`config.mk`:
```
export PLATFORM = ihp-sg13g2
export DESIGN_NAME = lsu_access_flat
export DESIGN_NICKNAME = d
export VERILOG_FILES = /design/src/rtl/lsu_access_pkg.sv /design/src/rtl/lsu_access_if.sv /design/src/rtl/lsu_access_be_gen.sv /design/src/rtl/lsu_access.sv /design/src/flat_wrapper.sv
export SDC_FILE = /design/constraint.sdc
export NUM_CORES = 1
export LEC_CHECK = 0
export ABC_AREA = 1
export BUFFER_PORTS_ARGS = -buffer_cell sg13g2_buf_4
export CAP_MARGIN = 20
export CELL_PAD_IN_SITES_DETAIL_PLACEMENT = 1
export CELL_PAD_IN_SITES_GLOBAL_PLACEMENT = 1
export CORE_MARGIN = 30
export CORE_UTILIZATION = 45
export CTS_CLUSTER_DIAMETER = 150
export DETAILED_ROUTE_END_ITERATION = 12
export PLACE_DENSITY = 0.95
export SYNTH_ARGS = -nofsm -noshare
export SYNTH_HDL_FRONTEND = slang
export SYNTH_SLANG_ARGS = --single-unit
```
`constraint.sdc`:
```
create_clock -name clk -period 2.75 [get_ports clk]
set_input_delay 0.275 -clock clk [delete_from_list [all_inputs] [get_ports clk]]
set_output_delay 0.275 -clock clk [all_outputs]
set_load 0.005 [all_outputs]
```
`src/rtl/lsu_access_pkg.sv`:
```
// lsu_access_pkg: shared widths, access-size masks and FSM encoding for the LSU access stage.
package lsu_access_pkg;
    localparam int XLEN = 32;
    localparam int RF_ADDR_WIDTH = 5;
    localparam logic [3:0] LS_B = 4'b0001;
    localparam logic [3:0] LS_H = 4'b0011;
    localparam logic [3:0] LS_W = 4'b1111;
    typedef enum logic [1:0] {IDLE = 2'd0, REQ = 2'd1, RESP = 2'd2} lsu_state_e;
endpackage

```
`src/rtl/lsu_access_if.sv`:
```
// lsu_access_if: data-bus request/response channel between the LSU (master) and memory (slave).
interface lsu_access_if #(parameter int ADDR_W = 32);
    logic              req;
    logic              gnt;
    logic              we;
    logic [ADDR_W-1:0] addr;
    logic [3:0]        be;
    logic [31:0]       wdata;
    logic              rvalid;
    logic [31:0]       rdata;
    modport master(output req, we, addr, be, wdata, input gnt, rvalid, rdata);
    modport slave(input req, we, addr, be, wdata, output gnt, rvalid, rdata);
endinterface

```
`src/rtl/lsu_access_be_gen.sv`:
```
// lsu_be_gen: byte enables and lane-replicated store data from size mask and address low bits.
// With LSU_MISALIGN_TRAP_EN it also flags misaligned half/word accesses.
module lsu_be_gen
    import lsu_access_pkg::*;
(
    input  logic [3:0]  mask,
    input  logic [1:0]  addr_low,
    input  logic [31:0] data,
`ifdef LSU_MISALIGN_TRAP_EN
    output logic        misalign,
`endif
    output logic [3:0]  be,
    output logic [31:0] wdata
);
    // shifting in a 4-bit context drops lanes past the word, giving the truncated enables
    assign be = mask << addr_low;
    assign wdata = mask == LS_B ? {4{data[7:0]}} : mask == LS_H ? {2{data[15:0]}} : data;
`ifdef LSU_MISALIGN_TRAP_EN
    assign misalign = mask == LS_H & addr_low[0] | mask == LS_W & addr_low != 2'b00;
`endif
endmodule

```
`src/rtl/lsu_access.sv`:
```
// lsu_access: EX->MEM load/store stage; issues one data-bus access at a time and stalls EX meanwhile.
// Optional LSU_MISALIGN_TRAP_EN retires misaligned half/word accesses without a bus request.
module lsu_access
    import lsu_access_pkg::*;
#(
    parameter int ADDR_W = 32,
    parameter int RESP_TIMEOUT = 0
) (
    input  logic                     clk,
    input  logic                     rst_n,
    input  logic                     ex_valid,
    output logic                     ex_ready,
    input  logic [XLEN-1:0]          ex_pc,
    input  logic [XLEN-1:0]          ex_inst,
    input  logic                     ex_is_load,
    input  logic                     ex_is_store,
    input  logic [4:0]               ex_ls_mask,
    input  logic [XLEN-1:0]          ex_alu_res,
    input  logic [XLEN-1:0]          ex_store_data,
    input  logic                     ex_req_rf,
    input  logic [RF_ADDR_WIDTH-1:0] ex_rf_waddr,
    lsu_access_if.master             dbus,
    output logic                     mem_valid,
    output logic [XLEN-1:0]          mem_pc,
    output logic [XLEN-1:0]          mem_inst,
    output logic                     mem_is_load,
    output logic [XLEN-1:0]          mem_load_data,
    output logic [1:0]               mem_ls_addr_2low,
    output logic [4:0]               mem_l_mask,
    output logic                     mem_req_rf,
    output logic [RF_ADDR_WIDTH-1:0] mem_rf_waddr,
    output logic [XLEN-1:0]          mem_alu_res,
`ifdef LSU_MISALIGN_TRAP_EN
    output logic                     mem_misalign,
`endif
    output logic                     mem_bus_err
);
    lsu_state_e state, state_n;
    logic [XLEN-1:0] p_pc, p_inst, p_alu;
    logic [4:0] p_mask;
    logic p_load, p_req_rf, d_we, mis, acc, mem_op, granted, rdone, tout, ret, from_ex;
    logic [RF_ADDR_WIDTH-1:0] p_waddr;
    logic [3:0] be, d_be;
    logic [31:0] wdata, d_wdata;
`ifdef LSU_MISALIGN_TRAP_EN
    lsu_be_gen u_be (.mask(ex_ls_mask[3:0]), .addr_low(ex_alu_res[1:0]), .data(ex_store_data), .misalign(mis), .be(be), .wdata(wdata));
`else
    lsu_be_gen u_be (.mask(ex_ls_mask[3:0]), .addr_low(ex_alu_res[1:0]), .data(ex_store_data), .be(be), .wdata(wdata));
    assign mis = 1'b0;
`endif
    assign ex_ready = state == IDLE;
    assign from_ex = state == IDLE;
    assign acc = ex_valid & ex_ready;
    assign mem_op = (ex_is_load | ex_is_store) & !mis;
    assign granted = state == REQ & dbus.gnt;
    assign rdone = state == RESP & dbus.rvalid;
    assign dbus.req = state == REQ;
    assign dbus.addr = {p_alu[ADDR_W-1:2], 2'b00};
    assign dbus.be = d_be;
    assign dbus.wdata = d_wdata;
    assign dbus.we = d_we;
    generate
        if (RESP_TIMEOUT > 0) begin : g_to
            localparam int CW = RESP_TIMEOUT > 1 ? $clog2(RESP_TIMEOUT) : 1;
            logic [CW-1:0] cnt;
            always_ff @(posedge clk or negedge rst_n) begin
                if (!rst_n) cnt <= '0;
                else cnt <= state == RESP ? cnt + 1'b1 : '0;
            end
            assign tout = state == RESP & !dbus.rvalid & cnt == CW'(RESP_TIMEOUT - 1);
        end else begin : g_nto
            assign tout = 1'b0;
        end
    endgenerate
    always_comb begin
        state_n = acc & mem_op ? REQ : granted ? (p_load ? RESP : IDLE) : rdone | tout ? IDLE : state;
        ret = acc & !mem_op | granted & !p_load | rdone | tout;
    end
    always_ff @(posedge clk or negedge rst_n) begin
        if (!rst_n) begin
            state <= IDLE;
            {p_pc, p_inst, p_alu, p_mask, p_load, p_req_rf, p_waddr} <= '0;
            {d_be, d_wdata, d_we} <= '0;
        end else begin
            state <= state_n;
            if (acc & mem_op) begin
                {p_pc, p_inst, p_alu, p_mask} <= {ex_pc, ex_inst, ex_alu_res, ex_ls_mask};
                {p_load, p_req_rf, p_waddr} <= {ex_is_load, ex_req_rf, ex_rf_waddr};
                {d_be, d_wdata, d_we} <= {be, wdata, ex_is_store & !ex_is_load};
            end
        end
    end
    // retirement source: EX directly from IDLE, otherwise the latched access
    always_ff @(posedge clk or negedge rst_n) begin
        if (!rst_n) begin
            {mem_valid, mem_bus_err, mem_pc, mem_inst, mem_is_load, mem_load_data} <= '0;
            {mem_ls_addr_2low, mem_l_mask, mem_req_rf, mem_rf_waddr, mem_alu_res} <= '0;
`ifdef LSU_MISALIGN_TRAP_EN
            mem_misalign <= 1'b0;
`endif
        end else begin
            mem_valid <= ret;
            mem_bus_err <= tout;
`ifdef LSU_MISALIGN_TRAP_EN
            mem_misalign <= ret & from_ex & mis;
`endif
            if (ret) begin
                mem_pc <= from_ex ? ex_pc : p_pc;
                mem_inst <= from_ex ? ex_inst : p_inst;
                mem_alu_res <= from_ex ? ex_alu_res : p_alu;
                mem_ls_addr_2low <= from_ex ? ex_alu_res[1:0] : p_alu[1:0];
                mem_rf_waddr <= from_ex ? ex_rf_waddr : p_waddr;
                mem_is_load <= !from_ex & p_load;
                mem_l_mask <= !from_ex & p_load ? p_mask : '0;
                mem_req_rf <= from_ex ? ex_req_rf & !mis : p_load & p_req_rf & !tout;
            end
            if (rdone) mem_load_data <= dbus.rdata;
        end
    end
endmodule

```
`src/flat_wrapper.sv`:
```
// flat-port wrapper written by rule: the top's interface ports become plain ports
module lsu_access_flat import lsu_access_pkg::*;
#(
    parameter int ADDR_W = 32,
    parameter int RESP_TIMEOUT = 0
)
  (clk, rst_n, ex_valid, ex_ready, ex_pc, ex_inst, ex_is_load, ex_is_store, ex_ls_mask, ex_alu_res, ex_store_data, ex_req_rf, ex_rf_waddr, mem_valid, mem_pc, mem_inst, mem_is_load, mem_load_data, mem_ls_addr_2low, mem_l_mask, mem_req_rf, mem_rf_waddr, mem_alu_res, mem_bus_err, dbus_req, dbus_we, dbus_addr, dbus_be, dbus_wdata, dbus_gnt, dbus_rvalid, dbus_rdata);
  lsu_access_if #(.ADDR_W(ADDR_W)) dbus_i ();
  input  logic clk;
  input  logic rst_n;
  input  logic ex_valid;
  output logic ex_ready;
  input  logic [XLEN-1:0] ex_pc;
  input  logic [XLEN-1:0] ex_inst;
  input  logic ex_is_load;
  input  logic ex_is_store;
  input  logic [4:0] ex_ls_mask;
  input  logic [XLEN-1:0] ex_alu_res;
  input  logic [XLEN-1:0] ex_store_data;
  input  logic ex_req_rf;
  input  logic [RF_ADDR_WIDTH-1:0] ex_rf_waddr;
  output logic mem_valid;
  output logic [XLEN-1:0] mem_pc;
  output logic [XLEN-1:0] mem_inst;
  output logic mem_is_load;
  output logic [XLEN-1:0] mem_load_data;
  output logic [1:0] mem_ls_addr_2low;
  output logic [4:0] mem_l_mask;
  output logic mem_req_rf;
  output logic [RF_ADDR_WIDTH-1:0] mem_rf_waddr;
  output logic [XLEN-1:0] mem_alu_res;
  output logic mem_bus_err;
  output wire logic [$bits(dbus_i.req)-1:0] dbus_req;
  output wire logic [$bits(dbus_i.we)-1:0] dbus_we;
  output wire logic [$bits(dbus_i.addr)-1:0] dbus_addr;
  output wire logic [$bits(dbus_i.be)-1:0] dbus_be;
  output wire logic [$bits(dbus_i.wdata)-1:0] dbus_wdata;
  input wire logic [$bits(dbus_i.gnt)-1:0] dbus_gnt;
  input wire logic [$bits(dbus_i.rvalid)-1:0] dbus_rvalid;
  input wire logic [$bits(dbus_i.rdata)-1:0] dbus_rdata;
  assign dbus_req = dbus_i.req;
  assign dbus_we = dbus_i.we;
  assign dbus_addr = dbus_i.addr;
  assign dbus_be = dbus_i.be;
  assign dbus_wdata = dbus_i.wdata;
  assign dbus_i.gnt = dbus_gnt;
  assign dbus_i.rvalid = dbus_rvalid;
  assign dbus_i.rdata = dbus_rdata;
  lsu_access #(.ADDR_W(ADDR_W), .RESP_TIMEOUT(RESP_TIMEOUT)) u_core (.clk(clk), .rst_n(rst_n), .ex_valid(ex_valid), .ex_ready(ex_ready), .ex_pc(ex_pc), .ex_inst(ex_inst), .ex_is_load(ex_is_load), .ex_is_store(ex_is_store), .ex_ls_mask(ex_ls_mask), .ex_alu_res(ex_alu_res), .ex_store_data(ex_store_data), .ex_req_rf(ex_req_rf), .ex_rf_waddr(ex_rf_waddr), .dbus(dbus_i), .mem_valid(mem_valid), .mem_pc(mem_pc), .mem_inst(mem_inst), .mem_is_load(mem_is_load), .mem_load_data(mem_load_data), .mem_ls_addr_2low(mem_ls_addr_2low), .mem_l_mask(mem_l_mask), .mem_req_rf(mem_req_rf), .mem_rf_waddr(mem_rf_waddr), .mem_alu_res(mem_alu_res), .mem_bus_err(mem_bus_err));
endmodule
```
==> impl_metrics.csv, run 1 <==
group,metric,value,unit
run_status,run_status,"finished clean",
global_route,maximum_number_of_pins_on_one_net_before_global_route_repair,9,
critical_path,critical_path.startpoint_type,"flop",
route,detail_route.first_pass.iterations,5,
floorplan,core,53900,µm²
critical_path,worst_r2r_startpoint,"u_core.state[1]",
global_route,antenna_violations_before_repair,0,
pwr,pwr_density_cell,585,nW/µm²
route,detail_route.drc_violations,0,
synthesis,syn-mean-instance-area,16.6,µm²
sta,setup_repair_after_global_routing_missed_its_margin,"false",
floorplan,fp.dieH,294,µm
clock_network,clock_tree.buffer_depth,3,
critical_path,reg2reg_setup_slack,0.81,ns
route,metal3_wirelength,32100,µm
sta,finClkSkew,0.00931,ns
place,dp_slack,0.858,ns
place,gpl.final_weighted_congestion,0.604,
sta,setup_violations,0,
synthesis,syn-cell-area,24700,µm²
sta,worst_slew_margin_rel,85.5,%
synthesis,post_synth_num_cell_types,22,
floorplan,placement_rows,61,
route,wl_metal4,2430,µm
clock_network,cts_tree,"done",
place,postPlaceCellArea,29900,µm²
sta,worst_slew_pin_tran,0.363,ns
floorplan,floorplan.initialDensity,45.9,%
route,wl_per_cell,37.8,µm
worst_hold_path,min_delay_worst_endpoint,"u_core.p_alu[17]",
pwr,total_leakage_power,1420,nW
critical_path,critical_path_class,"flop to output port",
synthesis,number_of_instances_in_the_synthesized_netlist,1493,
layout,drive_above_1_share,23.1,%
clock_network,tritoncts.num_buffers,45,
route,route.antenna.remaining_nets,0,
critical_path,crit_arrival,1.80,ns
pwr,share_seq_of_total_power,50.0,%
pwr,internal,13.6,mW
synthesis,synth.ff_latch_count,288,
critical_path,cp_top_family,"buffers and inverters",
layout,fin_util,59.3,%
floorplan,floorplan_die_width,294,µm
clock_network,cts_root_buf,"sg13g2_buf_8",
critical_path,critical_path.most_common_cell,"sg13g2_buf_1",
synthesis,ys_seq_area_share,57.1,%
critical_path,crit_path_max_fanout,8,
layout,final_design_area_no_fill,32000,µm²
global_route,gr-usage-all-layers,11.0,%
route,postRouteWirelength,75100,µm
sta,final.setup.worst_slack,0.677,ns
global_route,grt_pass1_wl,108000,µm
critical_path,timing.critical_path.required,2.48,ns
pwr,comb_power_share,30.5,%
route,via_per_inst,6.25,
sta,fanout_violations,0,
sta,period_share,75.4,%
clock_network,clock_latency,0.31,ns
clock_network,cts_htree_levels,3,
place,dp.cells,1936,
pwr,sw_share,27.5,%
clock_network,cts.clk_slew.worst_paths,0.03,ns
layout,layout.cells.most_common,"sg13g2_buf_4",
clock_network,cts.sink_count,288,
critical_path,crit_path_cell_trace,"nor2_2 -> buf_1 -> buf_1 -> buf_1 -> buf_1 -> buf_1 -> buf_4",
sta,slew_viol_final,0,
layout,final_standard_cell_count_with_taps_included_and_fillers_excluded,1985,
critical_path,critical_path_buffer_and_inverter_count,6,
floorplan,design.die.area,86600,µm²
sta,timing.fmax,0.482,GHz
layout,number_of_nets_at_the_end_of_the_flow,2161,
layout,area_growth_syn_to_layout,29.3,%
sta,fin_tns_setup,0,ns
clock_network,cts_repair_resize_count,0,
worst_hold_path,hold_depth,3,
critical_path,cpMaxStageDelayCell,"sg13g2_dfrbpq_1",
layout,antenna-diode-count,0,
place,hpwlAfterDp,58300,µm
place,io_buffer_count,389,
clock_network,cts_setup_buffers,0,
critical_path,r2r-end,"u_core.mem_pc[2]",
critical_path,critical-path-max-stage-delay,0.21,ns
worst_hold_path,worstHoldPathType,"input pin to flop",
worst_hold_path,hold_path_startpoint,"ex_alu_res[17]",
sta,number_of_hold_slack_violations_in_the_final_timing_report,0,
floorplan,design.portCount,393,
floorplan,tap-cell-count,0,
flow_run,max_cap_viol_count,0,
critical_path,critPathCaptureType,"output port",
pwr,peakVddDrop,16300,µV
critical_path,r2r_cells,11,
route,first_iter_violations,654,
sta,final.hold.worst_slack,0.143,ns
route,num_vias,12400,
global_route,first_global_vias,13100,
sta,period_minus_slack,2.07,ns
route,metal2_length,40500,µm
layout,layout.cells.most_common_list,"sg13g2_buf_4 (389), sg13g2_dfrbpq_1 (288), sg13g2_nand2_1 (270)",
synthesis,synthesis.yosys.warnings,1,
pwr,finalPower,18.7,mW
global_route,overflow,0,
clock_network,hold_buffers,0,
pwr,clock_power_share,19.5,%
pwr,p_switching,5.14,mW
-- power by group through the flow --
stage	registers, mW	clock network (mW)	logic (mW)
after global routing	9.49	3.80	6.29
after floorplan	9.06	0	2.91
after detailed placement	9.34	0	5.58
after global placement	9.26	0	5.26
final	9.36	3.64	5.70
after CTS	9.36	3.65	5.77
-- worst max path at each step --
stage	start	endpoint	slack [ns]	cells after the start
global placement	dbus_gnt	u_core.mem_alu_res[29]	0.94	8
CTS	u_core.state[1]	ex_ready	0.65	7
finish	u_core.state[1]	ex_ready	0.68	7
floorplan	ex_is_load	u_core.mem_alu_res[1]	1.76	8
detailed placement	dbus_gnt	u_core.mem_inst[4]	0.86	9
global route	u_core.state[1]	ex_ready	0.48	7
-- tightest hold or removal path, cell delays in order --
cell	delay, ns
sg13g2_buf_4	0.06
sg13g2_inv_1	0.04
sg13g2_a21oi_1	0.05
-- cell usage after synthesis (all sizes together) --
cell type,instances,area share [%]
nand2,276,8.2
a21oi,220,8.1
nor2,253,7.5
mux2,43,3.2
buf,136,7.3
nand4,16,0.70
o21ai,9,0.33
inv,112,2.5
nor2b,16,0.62
nand2b,1,0.037
dfrbpq,288,57
tielo,1,0.029
and2,1,0.037
nand3,121,4.4
-- kinds of logic after synthesis --
kind of cell | count (synthesis) | synth area share [%]
compound gates | 229 | 8.41
buf+inv | 248 | 9.81
flops | 288 | 57.1
mux | 43 | 3.16
other cells | 1 | 0.0294
simple gates | 684 | 21.5
-- sequential cells by signal, indices dropped and copies added (netlist names) --
signal                   count
u_core.p_pc                 32
u_core.mem_inst             32
u_core.state                 2
u_core.p_req_rf              1
u_core.p_load                1
u_core.mem_alu_res          31
u_core.mem_ls_addr_2low      1
u_core.mem_is_load           1
u_core.mem_load_data        32
u_core.dbus.we               1
u_core.mem_req_rf            1
u_core.p_inst               32
u_core.mem_l_mask            5
u_core.dbus.wdata           32
u_core.mem_valid             1
u_core.mem_rf_waddr          5
u_core.p_alu                32
u_core.p_mask                5
u_core.p_waddr               5
u_core.mem_pc               32
u_core.dbus.be               4
-- metal layers --
layer   share of wire, %  vias up  global-route usage [%]
Metal1                 -     5991                       -
Metal2                54     6125                    28.4
Metal3                43      296                    16.6
Metal4               3.2        2                   0.371
Metal5            0.0080        -                       0
-- area by class of cell --
type | instances | area (µm²)
tie cells | 3 | 21.8
repair buffers | 577 | 7020
flip-flops and latches | 288 | 14100
clock buffers | 49 | 2030
fillers | 3451 | 21900
inverters | 112 | 613
multi-input cells | 956 | 8180
Power figures use the tool's default switching activity.
==> run 2, diff against run 1 <==
--- a/config.mk
+++ b/config.mk
@@ -11,10 +11,10 @@
 export CELL_PAD_IN_SITES_DETAIL_PLACEMENT = 1
 export CELL_PAD_IN_SITES_GLOBAL_PLACEMENT = 1
 export CORE_MARGIN = 30
-export CORE_UTILIZATION = 45
+export CORE_UTILIZATION = 42
 export CTS_CLUSTER_DIAMETER = 150
 export DETAILED_ROUTE_END_ITERATION = 12
-export PLACE_DENSITY = 0.95
+export PLACE_DENSITY = 0.9
 export SYNTH_ARGS = -nofsm -noshare
 export SYNTH_HDL_FRONTEND = slang
 export SYNTH_SLANG_ARGS = --single-unit
==> constraint.sdc (replaced) <==
create_clock -name clk -period 2.1 [get_ports clk]
set_input_delay 0.21 -clock clk [delete_from_list [all_inputs] [get_ports clk]]
set_output_delay 0.21 -clock clk [all_outputs]
set_load 0.005 [all_outputs]
==> run 2 against run 1 <==
  * Critical path depth decreased by 1
  * Combinational power increased by 29%
  * First-iteration DRC count decreased by 7.3%
  * Worst hold slack got worse by 0.063 ns
  * Register-to-register slack got worse by 0.32 ns
==> impl_metrics.csv, run 2 (synthesis results as in run 1) <==
group,metric,value,unit
route,metal3_wirelength,31800,µm
clock_network,hold_buffers,0,
sta,worst_slew_margin_rel,85.0,%
flow_run,max_cap_viol_count,0,
route,num_vias,11800,
sta,timing.fmax,0.556,GHz
route,detail_route.first_pass.iterations,5,
layout,drive_above_1_share,23.4,%
place,gpl.final_weighted_congestion,0.612,
floorplan,tap-cell-count,0,
layout,layout.cells.most_common_list,"sg13g2_buf_4 (389), sg13g2_dfrbpq_1 (288), sg13g2_nand2_1 (270)",
critical_path,critical-path-max-stage-delay,0.21,ns
route,wl_metal4,976,µm
route,metal2_length,37200,µm
place,hpwlAfterDp,56900,µm
critical_path,timing.critical_path.required,1.89,ns
sta,fanout_violations,0,
sta,period_minus_slack,1.80,ns
clock_network,clock_tree.buffer_depth,3,
pwr,internal,17.8,mW
critical_path,cpMaxStageDelayCell,"sg13g2_dfrbpq_1",
route,postRouteWirelength,70000,µm
sta,worst_slew_pin_tran,0.375,ns
floorplan,design.portCount,393,
pwr,peakVddDrop,16500,µV
pwr,share_seq_of_total_power,50.3,%
pwr,total_leakage_power,1700,nW
clock_network,cts_tree,"done",
clock_network,cts_root_buf,"sg13g2_buf_8",
floorplan,floorplan_die_width,303,µm
route,route.antenna.remaining_nets,0,
clock_network,cts_repair_resize_count,0,
layout,area_growth_syn_to_layout,30.0,%
floorplan,placement_rows,64,
sta,final.hold.worst_slack,0.0801,ns
global_route,maximum_number_of_pins_on_one_net_before_global_route_repair,9,
clock_network,cts_setup_buffers,0,
global_route,antenna_violations_before_repair,0,
clock_network,cts.clk_slew.worst_paths,0.03,ns
global_route,grt_pass1_wl,103000,µm
critical_path,crit_path_max_fanout,8,
clock_network,cts.sink_count,288,
route,wl_per_cell,35.0,µm
critical_path,critical_path_class,"flop to output port",
pwr,pwr_density_cell,755,nW/µm²
worst_hold_path,worstHoldPathType,"input pin to flop",
floorplan,floorplan.initialDensity,42.2,%
layout,antenna-diode-count,0,
route,detail_route.drc_violations,0,
floorplan,fp.dieH,303,µm
pwr,clock_power_share,19.5,%
clock_network,clock_latency,0.31,ns
clock_network,cts_htree_levels,3,
pwr,sw_share,26.7,%
global_route,gr-usage-all-layers,9.77,%
layout,layout.cells.most_common,"sg13g2_buf_4",
sta,number_of_hold_slack_violations_in_the_final_timing_report,0,
route,first_iter_violations,606,
critical_path,critPathCaptureType,"output port",
sta,setup_violations,0,
run_status,run_status,"finished clean",
critical_path,critical_path.startpoint_type,"flop",
critical_path,critical_path.most_common_cell,"sg13g2_buf_1",
pwr,comb_power_share,30.3,%
layout,number_of_nets_at_the_end_of_the_flow,2176,
sta,finClkSkew,0.00824,ns
sta,setup_repair_after_global_routing_missed_its_margin,"false",
place,io_buffer_count,389,
route,via_per_inst,5.91,
global_route,overflow,0,
critical_path,crit_path_cell_trace,"nor2_2 -> buf_1 -> buf_1 -> buf_1 -> buf_1 -> buf_4",
critical_path,reg2reg_setup_slack,0.49,ns
floorplan,core,58500,µm²
sta,fin_tns_setup,0,ns
sta,slew_viol_final,0,
critical_path,crit_arrival,1.59,ns
clock_network,tritoncts.num_buffers,45,
pwr,p_switching,6.47,mW
sta,period_share,85.7,%
global_route,first_global_vias,12600,
floorplan,design.die.area,91600,µm²
[run 2: cell count changes in the layout (fill, tap and decap cells not counted), sizes merged]
cell / previous run / this run
buf: 626 / 641
[run 2: worst max-delay path, delay by kind of cell, from the launching register on]
| kind | cells | cell delay (ns) |
|---|---|---|
| flops | 1 | 0.21 |
| simple gates | 1 | 0.13 |
| buf+inv | 5 | 0.95 |
[run 2: routing by layer]
layer / vias to the layer above / GRT usage (%) / share of wire (%)
Metal5: - / 0 / 0
Metal4: 0 / 0.0691 / 1.4
Metal3: 166 / 16.0 / 45
Metal2: 5642 / 23.8 / 53
Metal1: 6011 / - / -
[run 2: worst paths after layout]
check,startpoint,cells after the start,end
setup reg to reg,u_core.state[0],8,u_core.mem_alu_res[29]
setup / recovery,u_core.state[1],6,ex_ready
max in group asynchronous,rst_n,6,u_core.dbus.wdata[19]
min in group asynchronous,rst_n,1,u_core.mem_alu_res[7]
hold / removal,ex_alu_res[22],3,u_core.p_alu[22]
hold reg to reg,u_core.mem_l_mask[1],2,u_core.mem_l_mask[1]
[run 2: layout make-up]
| cell class | instances | area (µm²) |
|---|---|---|
| fillers | 3827 | 26400 |
| tie cells | 3 | 21.8 |
| inverters | 112 | 613 |
| repair buffers | 592 | 7190 |
| clock buffers | 49 | 2030 |
| multi-input cells | 956 | 8180 |
| flip-flops and latches | 288 | 14100 |
[run 2: metrics by stage]
| stage | util (%) | setup slack (ns) | cell area, µm² | power [mW] | std cells |
|---|---|---|---|---|---|
| 6_report | 54.9 | 0.300 | 32100 | 24.3 | 2000 |
| 5_1_grt | 54.9 | 0.151 | 32100 | 25.5 | 2000 |
| 4_1_cts | 54.9 | 0.271 | 32100 | 24.4 | 2000 |
| 3_5_place_dp | 51.5 | 0.425 | 30100 | 19.6 | 1951 |
| 3_3_place_gp | 51.4 | 0.573 | 30100 | 19.1 | 1949 |
| 2_1_floorplan | - | 1.14 | 24700 | 15.7 | 1495 |
[run 2: power groups by stage]
stage                     Combinational (mW)  Sequential, mW  Clock (mW)
after floorplan                         3.81            11.9           0
after detailed placement                7.34            12.2           0
after CTS                               7.45            12.2        4.76
after global placement                  6.96            12.1           0
after global routing                    8.16            12.4        4.95
final                                   7.34            12.2        4.72
==> run 3, diff against run 2 <==
--- a/config.mk
+++ b/config.mk
@@ -14,7 +14,7 @@
 export CORE_UTILIZATION = 42
 export CTS_CLUSTER_DIAMETER = 150
 export DETAILED_ROUTE_END_ITERATION = 12
-export PLACE_DENSITY = 0.9
+export PLACE_DENSITY = 0.85
 export SYNTH_ARGS = -nofsm -noshare
 export SYNTH_HDL_FRONTEND = slang
 export SYNTH_SLANG_ARGS = --single-unit
==> run 3 against run 2 <==
  * Core utilization is 0.16 points lower
  * Critical path depth did not move
  * Design area shrank 0.29%
  * Clock skew is 0.0015 ns higher
  * Power decreased by 0.55%
  * Via count is 0.27% lower
  * Sequential share of layout area rose by 0.13 points
  * Global-route usage shrank 0.20 points
  * Clock power is essentially flat
  * Combinational power fell by 1%
  * Critical path type unchanged
  * Largest cell class unchanged
==> impl_metrics.csv, run 3 (synthesis results as in run 1) <==
group,metric,value,unit
sta,number_of_hold_slack_violations_in_the_final_timing_report,0,
route,wl_metal4,591,µm
layout,number_of_nets_at_the_end_of_the_flow,2167,
critical_path,critPathCaptureType,"output port",
layout,layout.cells.most_common,"sg13g2_buf_4",
sta,period_share,86.2,%
floorplan,design.die.area,91600,µm²
sta,worst_slew_pin_tran,0.419,ns
route,postRouteWirelength,68600,µm
global_route,overflow,0,
global_route,first_global_vias,12600,
sta,fanout_violations,0,
critical_path,crit_path_max_fanout,8,
sta,final.setup.worst_slack,0.290,ns
critical_path,cpMaxStageDelayCell,"sg13g2_buf_1",
route,wl_per_cell,34.4,µm
route,detail_route.drc_violations,0,
global_route,grt_pass1_wl,101000,µm
clock_network,tritoncts.num_buffers,45,
critical_path,critical_path.most_common_cell,"sg13g2_buf_1",
run_status,run_status,"finished clean",
critical_path,timing.critical_path.required,1.89,ns
sta,period_minus_slack,1.81,ns
layout,layout.cells.most_common_list,"sg13g2_buf_4 (391), sg13g2_dfrbpq_1 (288), sg13g2_nand2_1 (270)",
critical_path,crit_arrival,1.60,ns
place,gpl.final_weighted_congestion,0.616,
floorplan,core,58500,µm²
route,detail_route.first_pass.iterations,5,
layout,drive_above_1_share,23.2,%
flow_run,max_cap_viol_count,0,
clock_network,cts.clk_slew.worst_paths,0.03,ns
clock_network,cts_setup_buffers,0,
floorplan,fp.dieH,303,µm
floorplan,floorplan_die_width,303,µm
place,io_buffer_count,389,
clock_network,cts.sink_count,288,
pwr,peakVddDrop,16500,µV
critical_path,critical_path.startpoint_type,"flop",
critical_path,critical_path_class,"flop to output port",
floorplan,floorplan.initialDensity,42.2,%
floorplan,placement_rows,64,
sta,slew_viol_final,0,
route,route.antenna.remaining_nets,0,
global_route,antenna_violations_before_repair,0,
floorplan,tap-cell-count,0,
route,metal3_wirelength,31300,µm
route,first_iter_violations,546,
clock_network,cts_tree,"done",
sta,fin_tns_setup,0,ns
layout,area_growth_syn_to_layout,29.7,%
sta,setup_violations,0,
sta,finClkSkew,0.00973,ns
floorplan,design.portCount,393,
pwr,total_leakage_power,1710,nW
sta,timing.fmax,0.552,GHz
clock_network,clock_tree.buffer_depth,3,
clock_network,cts_root_buf,"sg13g2_buf_8",
route,via_per_inst,5.92,
worst_hold_path,worstHoldPathType,"input pin to flop",
clock_network,clock_latency,0.31,ns
critical_path,critical-path-max-stage-delay,0.22,ns
place,dp_slack,0.405,ns
global_route,gr-usage-all-layers,9.58,%
pwr,pwr_density_cell,753,nW/µm²
layout,ff_latch_area,14100,µm²
clock_network,cts_repair_resize_count,0,
critical_path,critical_path_buffer_and_inverter_count,5,
critical_path,cp_top_family,"buffers and inverters",
sta,worst_slew_margin_rel,83.3,%
place,hpwlAfterDp,56000,µm
route,num_vias,11800,
clock_network,cts_htree_levels,3,
global_route,maximum_number_of_pins_on_one_net_before_global_route_repair,9,
layout,antenna-diode-count,0,
clock_network,hold_buffers,0,
layout,n_fill_cell,3814,
critical_path,crit_path_cell_trace,"nor2_2 -> buf_1 -> buf_1 -> buf_1 -> buf_1 -> buf_4",
sta,setup_repair_after_global_routing_missed_its_margin,"false",
layout,multiInputGateArea,8180,µm²
route,metal2_length,36700,µm
-- run 3: cell count changes in the layout (fill, tap and decap cells not counted), sizes merged --
cell,delta
buf,-9
-- run 3: worst reg2reg max path: stages, from the launching register on --
cell and delay [ns]:
sg13g2_dfrbpq_1 0.20, sg13g2_inv_2 0.06, sg13g2_nand3_1 0.10, sg13g2_buf_1 0.20, sg13g2_buf_1 0.26, sg13g2_buf_1 0.26, sg13g2_buf_1 0.27, sg13g2_mux2_1 0.22
-- run 3: per-layer routing --
metal | part of all wire [%] | up-vias | track usage [%]
Metal5 | 0 | - | 0
Metal3 | 46 | 127 | 15.5
Metal1 | - | 5999 | -
Metal4 | 0.86 | 0 | 0
Metal2 | 53 | 5661 | 23.6
-- run 3: path summary, 6_finish.rpt --
| kind | start | to | slack [ns] | depth (start not counted) |
|---|---|---|---|---|
| worst min-delay path | ex_alu_res[15] | u_core.p_alu[15] | 0.08 | 3 |
| max in group asynchronous | rst_n | u_core.mem_alu_res[17] | 1.23 | 4 |
| min in group asynchronous | rst_n | u_core.p_pc[3] | 0.26 | 2 |
| worst max-delay path | u_core.state[1] | ex_ready | 0.29 | 6 |
| worst max register to register | u_core.state[0] | u_core.mem_load_data[21] | 0.42 | 7 |
| worst min register to register | u_core.mem_pc[18] | u_core.mem_pc[18] | 0.30 | 2 |
-- run 3: area by class of cell --
| cell class | count | share of cell area (%) |
|---|---|---|
| clock buffers | 49 | 6.32 |
| inverters | 112 | 1.91 |
| multi-input cells | 956 | 25.5 |
| flip-flops and latches | 288 | 44.0 |
| tie cells | 3 | 0.0679 |
| repair buffers | 583 | 22.2 |
-- run 3: where the power goes --
part | total, mW | internal, mW | switching (mW)
Sequential | 12.2 | 11.1 | 1.09
Clock | 4.71 | 3.07 | 1.64
Combinational | 7.24 | 3.61 | 3.62
-- run 3: stage by stage --
step	utilization, %	instances	power, mW	area (µm²)	hold WS (ns)
6_report	54.8	1991	24.1	32000	0.0842
4_1_cts	54.8	1991	24.3	32000	0.0471
3_3_place_gp	51.3	1942	19.1	30000	0.276
3_5_place_dp	51.3	1942	19.5	30000	0.292
5_1_grt	54.8	1991	25.4	32000	0.0420
2_1_floorplan	-	1495	15.7	24700	0.269
